--- src/rtl/cpu_irq_pkg.sv ---
// Shared types and constants for the cpu_irq_ctrl interrupt controller.
package cpu_irq_pkg;

  localparam int ID_W = 5;

  localparam logic [31:0] VEC_BASE_DEF   = 32'h0000_0100;
  localparam int          VEC_STRIDE_DEF = 4;

  typedef enum logic [1:0] {
    ST_IDLE    = 2'd0,
    ST_REQ     = 2'd1,
    ST_SERVICE = 2'd2
  } irq_state_e;

  function automatic logic [31:0] vec_addr(input logic [31:0] base, input int stride,
                                           input logic [ID_W-1:0] id);
    return base + 32'(id) * 32'(stride);
  endfunction

endpackage

--- src/rtl/cpu_irq_ctrl_if.sv ---
// Peripheral/CPU-side signal bundle of the interrupt controller.
interface cpu_irq_ctrl_if
  import cpu_irq_pkg::*;
#(
  parameter int NUM_IRQ = 8
) ();
  logic [NUM_IRQ-1:0] irq_src;
  logic               mask_we;
  logic [NUM_IRQ-1:0] mask_wdata;
  logic               interrupt_grant;
  logic               eoi;
  logic               interrupt;
  logic [ID_W-1:0]    irq_id;
  logic [31:0]        irq_vector;
  logic               in_service;
  logic [NUM_IRQ-1:0] pending;
  logic [NUM_IRQ-1:0] mask;

  modport master (
    output irq_src, mask_we, mask_wdata, interrupt_grant, eoi,
    input  interrupt, irq_id, irq_vector, in_service, pending, mask
  );
  modport slave (
    input  irq_src, mask_we, mask_wdata, interrupt_grant, eoi,
    output interrupt, irq_id, irq_vector, in_service, pending, mask
  );
endinterface

--- src/rtl/cpu_irq_arb.sv ---
// Combinational winner select; CPU_IRQ_RR_EN selects round-robin, else lowest index wins.
module cpu_irq_arb
  import cpu_irq_pkg::*;
#(
  parameter int NUM_IRQ = 8
) (
  input  logic [NUM_IRQ-1:0] elig,
  input  logic [ID_W-1:0]    ptr,
  output logic               valid,
  output logic [ID_W-1:0]    id
);
`ifdef CPU_IRQ_RR_EN
  // Rotate so bit 0 is the pointer position, then map the found offset back.
  logic [NUM_IRQ-1:0] rot;
  int                 sum;
  assign rot = NUM_IRQ'({elig, elig} >> ptr);

  always_comb begin
    valid = 1'b0;
    id    = '0;
    sum   = 0;
    for (int i = NUM_IRQ-1; i >= 0; i--) begin
      if (rot[i]) begin
        valid = 1'b1;
        sum   = int'(ptr) + i;
        if (sum >= NUM_IRQ) sum = sum - NUM_IRQ;
        id    = ID_W'(sum);
      end
    end
  end
`else
  logic unused_ptr;
  assign unused_ptr = ^ptr;

  always_comb begin
    valid = 1'b0;
    id    = '0;
    for (int i = NUM_IRQ-1; i >= 0; i--) begin
      if (elig[i]) begin
        valid = 1'b1;
        id    = ID_W'(i);
      end
    end
  end
`endif
endmodule

--- src/rtl/cpu_irq_ctrl.sv ---
// Edge-triggered, maskable interrupt controller driving cpu_pc's interrupt line.
// Arbitration is fixed priority unless CPU_IRQ_RR_EN is defined (round-robin).
module cpu_irq_ctrl
  import cpu_irq_pkg::*;
#(
  parameter int          NUM_IRQ    = 8,
  parameter logic [31:0] VEC_BASE   = VEC_BASE_DEF,
  parameter int          VEC_STRIDE = VEC_STRIDE_DEF
) (
  input logic           clk,
  input logic           reset,
  cpu_irq_ctrl_if.slave bus
);

  irq_state_e         state, state_nxt;
  logic [NUM_IRQ-1:0] src_q, pending, pending_nxt, mask, evt, elig, id_oh;
  logic [ID_W-1:0]    irq_id, irq_id_nxt, ptr, ptr_nxt, arb_id;
  logic               arb_vld, grant_take, cur_live, interrupt_r, in_service_r;

  assign evt      = bus.irq_src & ~src_q;
  assign elig     = pending & ~mask;
  assign id_oh    = NUM_IRQ'(1) << irq_id;
  assign cur_live = |(elig & id_oh);

  cpu_irq_arb #(.NUM_IRQ(NUM_IRQ)) u_arb (
    .elig  (elig),
    .ptr   (ptr),
    .valid (arb_vld),
    .id    (arb_id)
  );

  always_comb begin
    state_nxt  = state;
    irq_id_nxt = irq_id;
    ptr_nxt    = ptr;
    grant_take = 1'b0;
    case (state)
      ST_IDLE: if (arb_vld) begin
        state_nxt  = ST_REQ;
        irq_id_nxt = arb_id;
      end
      ST_REQ: begin
        // Grant beats a simultaneous mask-out of the requested source.
        if (bus.interrupt_grant) begin
          grant_take = 1'b1;
          state_nxt  = ST_SERVICE;
          ptr_nxt    = (irq_id == ID_W'(NUM_IRQ-1)) ? '0 : irq_id + 1'b1;
        end else if (!cur_live) begin
          state_nxt = ST_IDLE;
        end
      end
      ST_SERVICE: if (bus.eoi) state_nxt = ST_IDLE;
      default: state_nxt = ST_IDLE;
    endcase
    // A new edge on the granted source survives its own grant clear.
    pending_nxt = (pending & ~(grant_take ? id_oh : '0)) | evt;
  end

  always_ff @(posedge clk or posedge reset) begin
    if (reset) begin
      state        <= ST_IDLE;
      src_q        <= '0;
      pending      <= '0;
      mask         <= '1;
      irq_id       <= '0;
      ptr          <= '0;
      interrupt_r  <= 1'b0;
      in_service_r <= 1'b0;
    end else begin
      state        <= state_nxt;
      src_q        <= bus.irq_src;
      pending      <= pending_nxt;
      if (bus.mask_we) mask <= bus.mask_wdata;
      irq_id       <= irq_id_nxt;
      ptr          <= ptr_nxt;
      interrupt_r  <= (state_nxt == ST_REQ);
      in_service_r <= (state_nxt == ST_SERVICE);
    end
  end

  assign bus.interrupt  = interrupt_r;
  assign bus.in_service = in_service_r;
  assign bus.irq_id     = irq_id;
  assign bus.irq_vector = vec_addr(VEC_BASE, VEC_STRIDE, irq_id);
  assign bus.pending    = pending;
  assign bus.mask       = mask;

endmodule

--- src/flat_wrapper.sv ---
// flat-port wrapper written by rule: the top's interface ports become plain ports
module cpu_irq_ctrl_flat import cpu_irq_pkg::*;
#(
  parameter int          NUM_IRQ    = 8,
  parameter logic [31:0] VEC_BASE   = VEC_BASE_DEF,
  parameter int          VEC_STRIDE = VEC_STRIDE_DEF
)
  (clk, reset, bus_irq_src, bus_mask_we, bus_mask_wdata, bus_interrupt_grant, bus_eoi, bus_interrupt, bus_irq_id, bus_irq_vector, bus_in_service, bus_pending, bus_mask);
  cpu_irq_ctrl_if #(.NUM_IRQ(NUM_IRQ)) bus_i ();
  input logic clk;
  input logic reset;
  input wire logic [$bits(bus_i.irq_src)-1:0] bus_irq_src;
  input wire logic [$bits(bus_i.mask_we)-1:0] bus_mask_we;
  input wire logic [$bits(bus_i.mask_wdata)-1:0] bus_mask_wdata;
  input wire logic [$bits(bus_i.interrupt_grant)-1:0] bus_interrupt_grant;
  input wire logic [$bits(bus_i.eoi)-1:0] bus_eoi;
  output wire logic [$bits(bus_i.interrupt)-1:0] bus_interrupt;
  output wire logic [$bits(bus_i.irq_id)-1:0] bus_irq_id;
  output wire logic [$bits(bus_i.irq_vector)-1:0] bus_irq_vector;
  output wire logic [$bits(bus_i.in_service)-1:0] bus_in_service;
  output wire logic [$bits(bus_i.pending)-1:0] bus_pending;
  output wire logic [$bits(bus_i.mask)-1:0] bus_mask;
  assign bus_i.irq_src = bus_irq_src;
  assign bus_i.mask_we = bus_mask_we;
  assign bus_i.mask_wdata = bus_mask_wdata;
  assign bus_i.interrupt_grant = bus_interrupt_grant;
  assign bus_i.eoi = bus_eoi;
  assign bus_interrupt = bus_i.interrupt;
  assign bus_irq_id = bus_i.irq_id;
  assign bus_irq_vector = bus_i.irq_vector;
  assign bus_in_service = bus_i.in_service;
  assign bus_pending = bus_i.pending;
  assign bus_mask = bus_i.mask;
  cpu_irq_ctrl #(.NUM_IRQ(NUM_IRQ), .VEC_BASE(VEC_BASE), .VEC_STRIDE(VEC_STRIDE)) u_core (.clk(clk), .reset(reset), .bus(bus_i));
endmodule
--- config.mk ---
export PLATFORM = ihp-sg13g2
export DESIGN_NAME = cpu_irq_ctrl_flat
export DESIGN_NICKNAME = d
export VERILOG_FILES = /design/src/rtl/cpu_irq_pkg.sv /design/src/rtl/cpu_irq_ctrl_if.sv /design/src/rtl/cpu_irq_arb.sv /design/src/rtl/cpu_irq_ctrl.sv /design/src/flat_wrapper.sv
export SDC_FILE = /design/constraint.sdc
export NUM_CORES = 1
export LEC_CHECK = 0
export BUFFER_PORTS_ARGS = -buffer_cell sg13g2_buf_4
export CORE_UTILIZATION = 30
export DETAILED_ROUTE_END_ITERATION = 10
export HOLD_SLACK_MARGIN = 0.1
export PLACE_DENSITY_LB_ADDON = 0.12
export RECOVER_POWER = 50
export SLEW_MARGIN = 10
export SYNTH_ARGS = -nofsm -noshare
export SYNTH_HDL_FRONTEND = slang
export SYNTH_SLANG_ARGS = --single-unit
--- constraint.sdc ---
create_clock -name clk -period 0.9 [get_ports clk]
set_input_delay 0.135 -clock clk [delete_from_list [all_inputs] [get_ports clk]]
set_output_delay 0.135 -clock clk [all_outputs]
set_load 0.02 [all_outputs]
==> results of run 1 <==
==> Yosys cell counts <==
cell type / n / share of area, %
buf_1: 35 / 9.8
dfrbpq_1: 29 / 55
o21ai_1: 20 / 7.0
inv_1: 19 / 4.0
a21oi_1: 10 / 3.5
nor2_1: 10 / 2.8
nand2_1: 7 / 2.0
a22oi_1: 5 / 2.1
and2_1: 5 / 1.7
nand2b_1: 5 / 1.7
nor2b_1: 5 / 1.7
a221oi_1: 4 / 2.2
and4_1: 2 / 1.1
buf_2: 2 / 0.70
nand3_1: 2 / 0.70
nand3b_1: 2 / 0.98
or2_1: 2 / 0.70
a21o_1: 1 / 0.49
mux2_1: 1 / 0.70
nand4_1: 1 / 0.42
or3_1: 1 / 0.49
tiehi: 1 / 0.28
tielo: 1 / 0.28
==> final cells by class <==
class / count / area (um2)
Fill cell: 534 / 4550
Timing Repair Buffer: 90 / 1120
Tie cell: 31 / 225
Clock inverter: 3 / 16.3
Multi-Input combinational cell: 83 / 795
Clock buffer: 13 / 160
Sequential cell: 29 / 1430
Inverter: 19 / 103
==> state kept, by name, indices dropped and copies added, names as in the netlist <==
register / cells
u_core.bus.irq_id: 3
u_core.bus.in_service: 1
u_core.bus.pending: 8
u_core.bus.mask: 8
u_core.src_q: 8
u_core.bus.interrupt: 1
==> worst paths after layout <==
| check | from | endpoint | slack, ns |
|---|---|---|---|
| worst max-delay path | u_core.bus.pending[3]$_DFF_PP0_ | u_core.bus.irq_id[0]$_DFFE_PP0P_ | 0.003 |
| worst min-delay path | bus_mask_wdata[1] | u_core.bus.mask[1]$_DFFE_PP1P_ | 0.14 |
| worst max register to register | u_core.bus.pending[3]$_DFF_PP0_ | u_core.bus.irq_id[0]$_DFFE_PP0P_ | 0.003 |
| worst min register to register | u_core.src_q[3]$_DFF_PP0_ | u_core.bus.pending[3]$_DFF_PP0_ | 0.26 |
| max in group asynchronous | reset | u_core.bus.mask[4]$_DFFE_PP1P_ | 0.11 |
| min in group asynchronous | reset | u_core.src_q[4]$_DFF_PP0_ | 0.32 |
==> power breakdown <==
part           switching (uW)  internal, uW
combinational             729           689
sequential                177          2030
clock                     327           424
==> per-stage QoR <==
stage               hold slack (ns)  worst slack, ns  area, um2
floorplan                     0.167          0.00190       2830
global placement              0.230           0.0425       3380
detailed placement            0.230           0.0122       3380
CTS                           0.100          0.00282       3820
global route                  0.133          -0.0805       3860
finish                        0.141          0.00301       3860
==> critical path: cells and delay by family (launching register included) <==
family / cells / cell delay, ns
AOI/OAI and AO/OA: 2 / 0.27
DFF: 1 / 0.20
muxes: 1 / 0.18
and+or+nand+nor: 1 / 0.13
==> layer usage <==
layer	vias to the layer above	routed length (um)
Metal2	557	3710
Metal5	-	0
Metal1	712	-
Metal3	6	2520
Metal4	0	23
==> cell families after synthesis <==
family	share of synthesized area, %
AND/OR/NAND/NOR	14.4
AO/OA/AOI/OAI	15.3
flip-flops	54.6
buffers and inverters	14.4
multiplexers	0.698
other	0.558
==> repair_timing <==
item                                    in CTS  in global routing
endpoints found under the hold margin       23                  0
endpoints found under the setup margin       0                 13
resized for setup                            0                  8
hold buffers                                16                  0
setup buffers                                0                  7
==> flow_summary.ini, run 1 <==
[sta]
tightest_slew_ns = 0.227
maxSlewHeadroom_pct = 90.9
fanout_violations = 0
clock_skew_ns = 0.00510
max_freq_ghz = 1.11
period_minus_slack_ns = 0.897
hold_violations = 0
tns_ns = 0
grt_setup_unrepaired = yes
setup_viol = 0
report.final.slew_viol_count = 0
min_period_over_period_pct = 99.7

[floorplanning]
fp.dieW_um = 128
io_pins = 76
rows = 24
taps = 0
die_h_um = 128
core_um2 = 8400
die-area_um2 = 16400
start_util_pct = 30.9

[power_and_ir_drop]
power.total_uw = 4380
leakage_uw = 0.304
peakVddDrop_mv = 6.37
p_per_area_nw_per_um2 = 1140

[global_routing]
grt_pass1_vias = 1413
metal4_usage_pct = 0
grt_max_degree = 9
grt_usage_pct = 5.46
use_metal3_pct = 8.29
top_usage_layer = Metal2
overflow = 0
gr-usage-metal2_pct = 14.3
grt_pass1_wl_um = 9430
antenna_found_initial = 0

[synth]
syn_area_per_cell_um2 = 15.3
yosysSeqAreaShare_pct = 54.6
yosys_warnings = 1
synthCells = 170
syn_area_um2 = 2600
ys_seq_elements = 29
synthDistinctLibCells = 23

[setup_path]
crit_chain = a22oi_1, nand3_1, o21ai_1, mux2_1
critical_path_class = flip-flop to flip-flop
setup.worst_path.end_class = flip-flop
slowest_stage = dfrbpq_2
crit_path_max_incr_delay_ns = 0.20
crit_arrival_ns = 1.00
worst-r2r-cell-count = 4
start_kind = flip-flop
crit_required_ns = 1.00
cp_max_fo = 4

[placement]
gp_congestion = 0.499
dp_hpwl_um = 5000
io_buffers = 44
placed_cells = 229

[cells_and_area]
antennaDiodeCount = 0
final_nets = 284
syn2layout_area_growth_pct = 48.3
final_common_cell = buf_4
layout-drive-gt1-share_pct = 20.9
fin_util_pct = 45.9
final_cell_mix = buf_4 (44), buf_1 (31), tielo (30)
finalNonFillerCells = 268

[cts]
clkTransAtPathRegs_ns = 0.04
cts.htree.levels = 3
root_buffer = buf_4
cts_tree = done
clockBufferDepth = 2
clock_latency_ns = 0.22
cts_buffers = 9
cts_sinks = 29

[drt]
drc = 0
routed_wl_um = 6260
vias = 1275
ant_nets = 0
viasPerCell = 4.76
drt_pre_antenna_iters = 4
drtIter0Drc = 72
avgRoutedWirePerCell_um = 23.3

[flow_run]
drv_cap = 0

[hold_path]
hold_path.class = primary input to flip-flop
hold_path_depth = 3

[status]
status = complete, no violations
(Power assumes the default switching activity.)
==> run 2: changes to the inputs <==
--- a/config.mk
+++ b/config.mk
@@ -7,6 +7,7 @@
 export LEC_CHECK = 0
 export BUFFER_PORTS_ARGS = -buffer_cell sg13g2_buf_4
 export CORE_UTILIZATION = 30
+export CTS_BUF_LIST = sg13g2_buf_8
 export DETAILED_ROUTE_END_ITERATION = 10
 export HOLD_SLACK_MARGIN = 0.1
 export PLACE_DENSITY_LB_ADDON = 0.12
==> run 2 against run 1 <==
The flow now finishes with violations (negative setup slack). Combinational power is essentially flat. Cell count shrank 3.0%. Clock skew shrank 0.0028 ns. Count of clock-buffer cells in the layout shrank 4. Sequential cell count is the same. Worst hold slack lost 0.025 ns. Cell area shrank 1.3%. Critical path depth grew 1.
==> flow_summary.ini, run 2 (synthesis gave the netlist of run 1 again) <==
[setup_path]
crit_path_max_incr_delay_ns = 0.19
crit_arrival_ns = 0.95
start_kind = flip-flop
setup.worst_path.end_class = flip-flop
r2r_slack_ns = -0.008
cp_max_fo = 4
crit_chain = a22oi_1, nand3_1, o21ai_1, buf_1, nand3b_1
slowest_stage = dfrbpq_2
crit_required_ns = 0.95
critical_path_class = flip-flop to flip-flop

[power_and_ir_drop]
combPwrFrac_pct = 29.5
p_seq_share_pct = 46.4
clock_power_share_pct = 24.1
leakage_uw = 0.306
switchingPower_uw = 1300
swShare_pct = 27.3
p_per_area_nw_per_um2 = 1250
p_int_uw = 3460
peakVddDrop_mv = 10.3

[cts]
cts_tree = done
clockBufferDepth = 2
cts_buffers = 9
clock_latency_ns = 0.17
cts_sinks = 29
root_buffer = buf_8
cts.htree.levels = 3
clkTransAtPathRegs_ns = 0.03

[status]
violations = negative setup slack
status = complete, but fails checks

[drt]
avgRoutedWirePerCell_um = 23.7
drc = 0
vias = 1261
drtIter0Drc = 76
viasPerCell = 4.85
routed_wl_um = 6170
drt_pre_antenna_iters = 4
ant_nets = 0

[floorplanning]
start_util_pct = 30.9
die-area_um2 = 16400
rows = 24
core_um2 = 8400
io_pins = 76
die_h_um = 128
fp.dieW_um = 128
taps = 0

[placement]
gp_congestion = 0.499
placed_cells = 229
io_buffers = 44
dp_hpwl_um = 5000

[cells_and_area]
finalNonFillerCells = 260
reg.largest.list = u_core.bus.mask x8, u_core.bus.pending x8, u_core.src_q x8
syn2layout_area_growth_pct = 46.3
final_common_cell = buf_4
antennaDiodeCount = 0
multi_input_area_um2 = 795
final.fill_count = 540
final_cell_mix = buf_4 (39), tielo (30), buf_1 (27)
register_area_um2 = 1430
final_nets = 276
layout-drive-gt1-share_pct = 22.7

[sta]
maxSlewHeadroom_pct = 90.9
hold_violations = 0
report.final.slew_viol_count = 0
min_period_over_period_pct = 101
period_minus_slack_ns = 0.908
tns_ns = -0.0147
max_freq_ghz = 1.10
setup_viol = 2
fin_ws_ns = -0.00796
clock_skew_ns = 0.00232
fanout_violations = 0
grt_setup_unrepaired = yes
tightest_slew_ns = 0.228

[flow_run]
drv_cap = 0

[global_routing]
grt_pass1_vias = 1379
grt_pass1_wl_um = 9300
grt_usage_pct = 5.40
grt_max_degree = 9
overflow = 0
antenna_found_initial = 0

[hold_path]
hold_path.class = primary input to flip-flop
-- run 2: changes by cell type in the layout (fill, tap and decap cells not counted), sizes merged --
cell,before,now
dlygate4sd2,9,6
buf,78,77
dlygate4sd3,16,8
inv,22,26
-- run 2: metal layers --
metal	wire length, um	track usage [%]
Metal5	0	0
Metal4	46	0
Metal3	2550	8.51
Metal2	3580	13.7
-- run 2: area by class of cell --
type | instances | share of cell area (%)
clock buffer | 9 | 5.58
tie | 31 | 5.91
sequential | 29 | 37.7
inverter | 19 | 2.72
timing repair buffer | 82 | 26.2
clock inverter | 7 | 1.00
multi-input combinational | 83 | 20.9
-- run 2: power groups by stage --
stage                     registers, uW  clock network [uW]  logic [uW]
final                              2210                1150        1410
after global routing               2240                1230        1540
after CTS                          2200                1170        1370
after detailed placement           2210                   0        1340
after global placement             2200                   0        1350
after floorplan                    2270                   0         699
-- run 2: critical path, delay by kind of cell (launching register included) --
family / cells / cell delay (ns)
AO/OA/AOI/OAI: 2 / 0.29
AND/OR/NAND/NOR: 2 / 0.20
flip-flops: 1 / 0.19
buffers and inverters: 1 / 0.11
-- run 2: final timing paths --
check,startpoint,to,cells after the start
setup / recovery,u_core.bus.pending[3]$_DFF_PP0_,u_core.bus.interrupt$_DFF_PP0_,5
min in group asynchronous,reset,u_core.src_q[4]$_DFF_PP0_,2
max in group asynchronous,reset,u_core.bus.mask[7]$_DFFE_PP1P_,4
hold reg to reg,u_core.src_q[3]$_DFF_PP0_,u_core.bus.pending[3]$_DFF_PP0_,1
hold / removal,bus_mask_wdata[6],u_core.bus.mask[6]$_DFFE_PP1P_,2
setup reg to reg,u_core.bus.pending[3]$_DFF_PP0_,u_core.bus.interrupt$_DFF_PP0_,5
-- run 2: stage by stage --
stage / hold WS, ns / setup slack (ns) / power (uW) / util, % / instance area, um2
floorplan: 0.167 / 0.00190 / 2970 / - / 2830
global placement: 0.230 / 0.0425 / 3550 / 40.3 / 3380
detailed placement: 0.230 / 0.0122 / 3550 / 40.3 / 3380
CTS: 0.113 / 0.00449 / 4740 / 44.8 / 3760
global route: 0.105 / -0.0783 / 5010 / 45.3 / 3800
finish: 0.116 / -0.00796 / 4760 / 45.3 / 3800
-- run 2: what timing repair did --
action | CTS | global route
hold buffers | 8 | 0
resized for setup | 0 | 8
endpoints found under the setup margin | 0 | 11
setup buffers | 0 | 7
hold endpoints to repair | 8 | 0
==> run 3: changes to the inputs <==
==> constraint.sdc (replaced) <==
create_clock -name clk -period 0.9 [get_ports clk]
set_input_delay 0.135 -clock clk [delete_from_list [all_inputs] [get_ports clk]]
set_output_delay 0.135 -clock clk [all_outputs]
set_load 0.005 [all_outputs]
==> run 3 against run 2 <==
The flow still finishes with violations (negative setup slack). Worst hold slack better by 0.00090 ns. Critical path depth shrank 1. Setup slack worse by 0.050 ns. Sequential power about the same. Critical endpoint is now u_core.bus.irq_id[0]$_DFFE_PP0P_. Power is 4.2% lower. Clock skew fell by 0.0010 ns. Global-route usage about the same. Core utilization down 0.28 points. Via count up 0.32%. Count of clock-buffer cells in the layout is the same. Sequential share of layout area increased by 0.14 points.
==> flow_summary.ini, run 3 (synthesis gave the netlist of run 1 again) <==
[sta]
report.final.slew_viol_count = 0
max_freq_ghz = 1.04
fin_ws_ns = -0.0579
fanout_violations = 0
grt_setup_unrepaired = yes
hold_violations = 0
setup_viol = 3
tightest_slew_ns = 0.219
clock_skew_ns = 0.00132
maxSlewHeadroom_pct = 91.3
min_period_over_period_pct = 106
period_minus_slack_ns = 0.958

[power_and_ir_drop]
swShare_pct = 24.1
clock_power_share_pct = 24.4
p_int_uw = 3460
switchingPower_uw = 1100
leakage_uw = 0.311
p_per_area_nw_per_um2 = 1210
combPwrFrac_pct = 27.1
p_seq_share_pct = 48.5
peakVddDrop_mv = 13.8

[placement]
gp_congestion = 0.505
placed_cells = 228
place_area_um2 = 3340
io_buffers = 44
dp_hpwl_um = 4940

[cts]
root_buffer = buf_8
clockBufferDepth = 2
cts.htree.levels = 3
cts_tree = done
clkTransAtPathRegs_ns = 0.02
clock_latency_ns = 0.16
cts_buffers = 9
cts_sinks = 29

[setup_path]
r2r_slack_ns = -0.06
crit_chain = a22oi_1, nand3_1, o21ai_1, mux2_1
cp_max_fo = 3
crit_path_max_incr_delay_ns = 0.21
crit_family = compound AO/OA/AOI/OAI gates
crit_arrival_ns = 1.00
start_kind = flip-flop
slowest_stage = mux2_1
critical_path_class = flip-flop to flip-flop
setup.worst_path.end_class = flip-flop
crit_required_ns = 0.95
worst-path-buf-inv = 0
rr_startpoint = u_core.bus.pending[3]$_DFF_PP0_
critPathLaunch = u_core.bus.pending[3]$_DFF_PP0_

[global_routing]
grt_max_degree = 9
grt_pass1_wl_um = 9270
grt_usage_pct = 5.36
overflow = 0
antenna_found_initial = 0
grt_pass1_vias = 1415

[cells_and_area]
syn2layout_area_growth_pct = 45.4
antennaDiodeCount = 0
final_cell_mix = buf_4 (36), tielo (30), buf_1 (24), dfrbpq_1 (24), inv_1 (22)
finalNonFillerCells = 254
final_common_cell = buf_4
layout-drive-gt1-share_pct = 22.8
reg.largest.list = u_core.bus.mask x8, u_core.bus.pending x8, u_core.src_q x8
final_nets = 274
final_area_um2 = 3780

[flow_run]
drv_cap = 0

[floorplanning]
fp.dieW_um = 128
io_pins = 76
taps = 0
die_h_um = 128
core_um2 = 8400
die-area_um2 = 16400
rows = 24
start_util_pct = 30.9

[hold_path]
hold_start = bus_mask_wdata[7]
hold_path.class = primary input to flip-flop

[drt]
drc = 0
ant_nets = 0
drt_pre_antenna_iters = 4
routed_wl_um = 6080
drtIter0Drc = 71
viasPerCell = 4.98
avgRoutedWirePerCell_um = 23.9
vias = 1265

[status]
status = complete, but fails checks
violations = negative setup slack
run 3: cell count changes in the layout (fill, tap and decap cells not counted), sizes merged:
| cell | before | now |
|---|---|---|
| buf | 77 | 72 |
| dlygate4sd2 | 6 | 9 |
| inv | 26 | 22 |
run 3: what timing repair did:
item	4_1_cts	5_1_grt
pin swaps	4	8
endpoints found under the hold margin	8	0
setup buffers	4	3
hold buffers	8	0
setup endpoints to repair	6	10
resized for setup	0	12
run 3: power groups by stage:
stage               Clock (uW)  Sequential, uW  Combinational, uW
CTS                       1140            2190               1180
floorplan                    0            2150                583
detailed placement           0            2200               1150
global route              1210            2250               1390
finish                    1110            2210               1240
global placement             0            2200               1140
run 3: per-layer routing:
| layer | global-route usage (%) | wire (um) |
|---|---|---|
| Metal2 | 13.0 | 3420 |
| Metal3 | 8.91 | 2570 |
| Metal4 | 0 | 81 |
| Metal5 | 0 | 0 |
run 3: final cells by class:
cell class	instances	area (um2)
Clock inverter	3	16.3
Inverter	19	103
Sequential cell	29	1430
Tie cell	31	225
Multi-Input combinational cell	83	809
Clock buffer	9	212
Fill cell	533	4620
Timing Repair Buffer	80	985
run 3: stage by stage:
| step | util [%] | TNS [ns] | worst slack (ns) | power [uW] | hold slack (ns) |
|---|---|---|---|---|---|
| floorplan | - | 0 | 0.00411 | 2740 | 0.167 |
| global placement | 39.7 | -0.0207 | -0.0163 | 3340 | 0.230 |
| detailed placement | 39.7 | -0.0373 | -0.0176 | 3350 | 0.230 |
| CTS | 44.5 | 0 | 0.00141 | 4510 | 0.108 |
| global route | 45.0 | -0.371 | -0.134 | 4840 | 0.102 |
| finish | 45.0 | -0.144 | -0.0579 | 4560 | 0.117 |
run 3: path summary, 6_finish.rpt:
| check | to | cells after the start |
|---|---|---|
| setup / recovery | u_core.bus.irq_id[0]$_DFFE_PP0P_ | 4 |
| hold / removal | u_core.bus.mask[7]$_DFFE_PP1P_ | 2 |
| setup reg to reg | u_core.bus.irq_id[0]$_DFFE_PP0P_ | 4 |
| hold reg to reg | u_core.bus.pending[7]$_DFF_PP0_ | 1 |
| max in group asynchronous | u_core.bus.mask[1]$_DFFE_PP1P_ | 3 |
| min in group asynchronous | u_core.src_q[2]$_DFF_PP0_ | 2 |
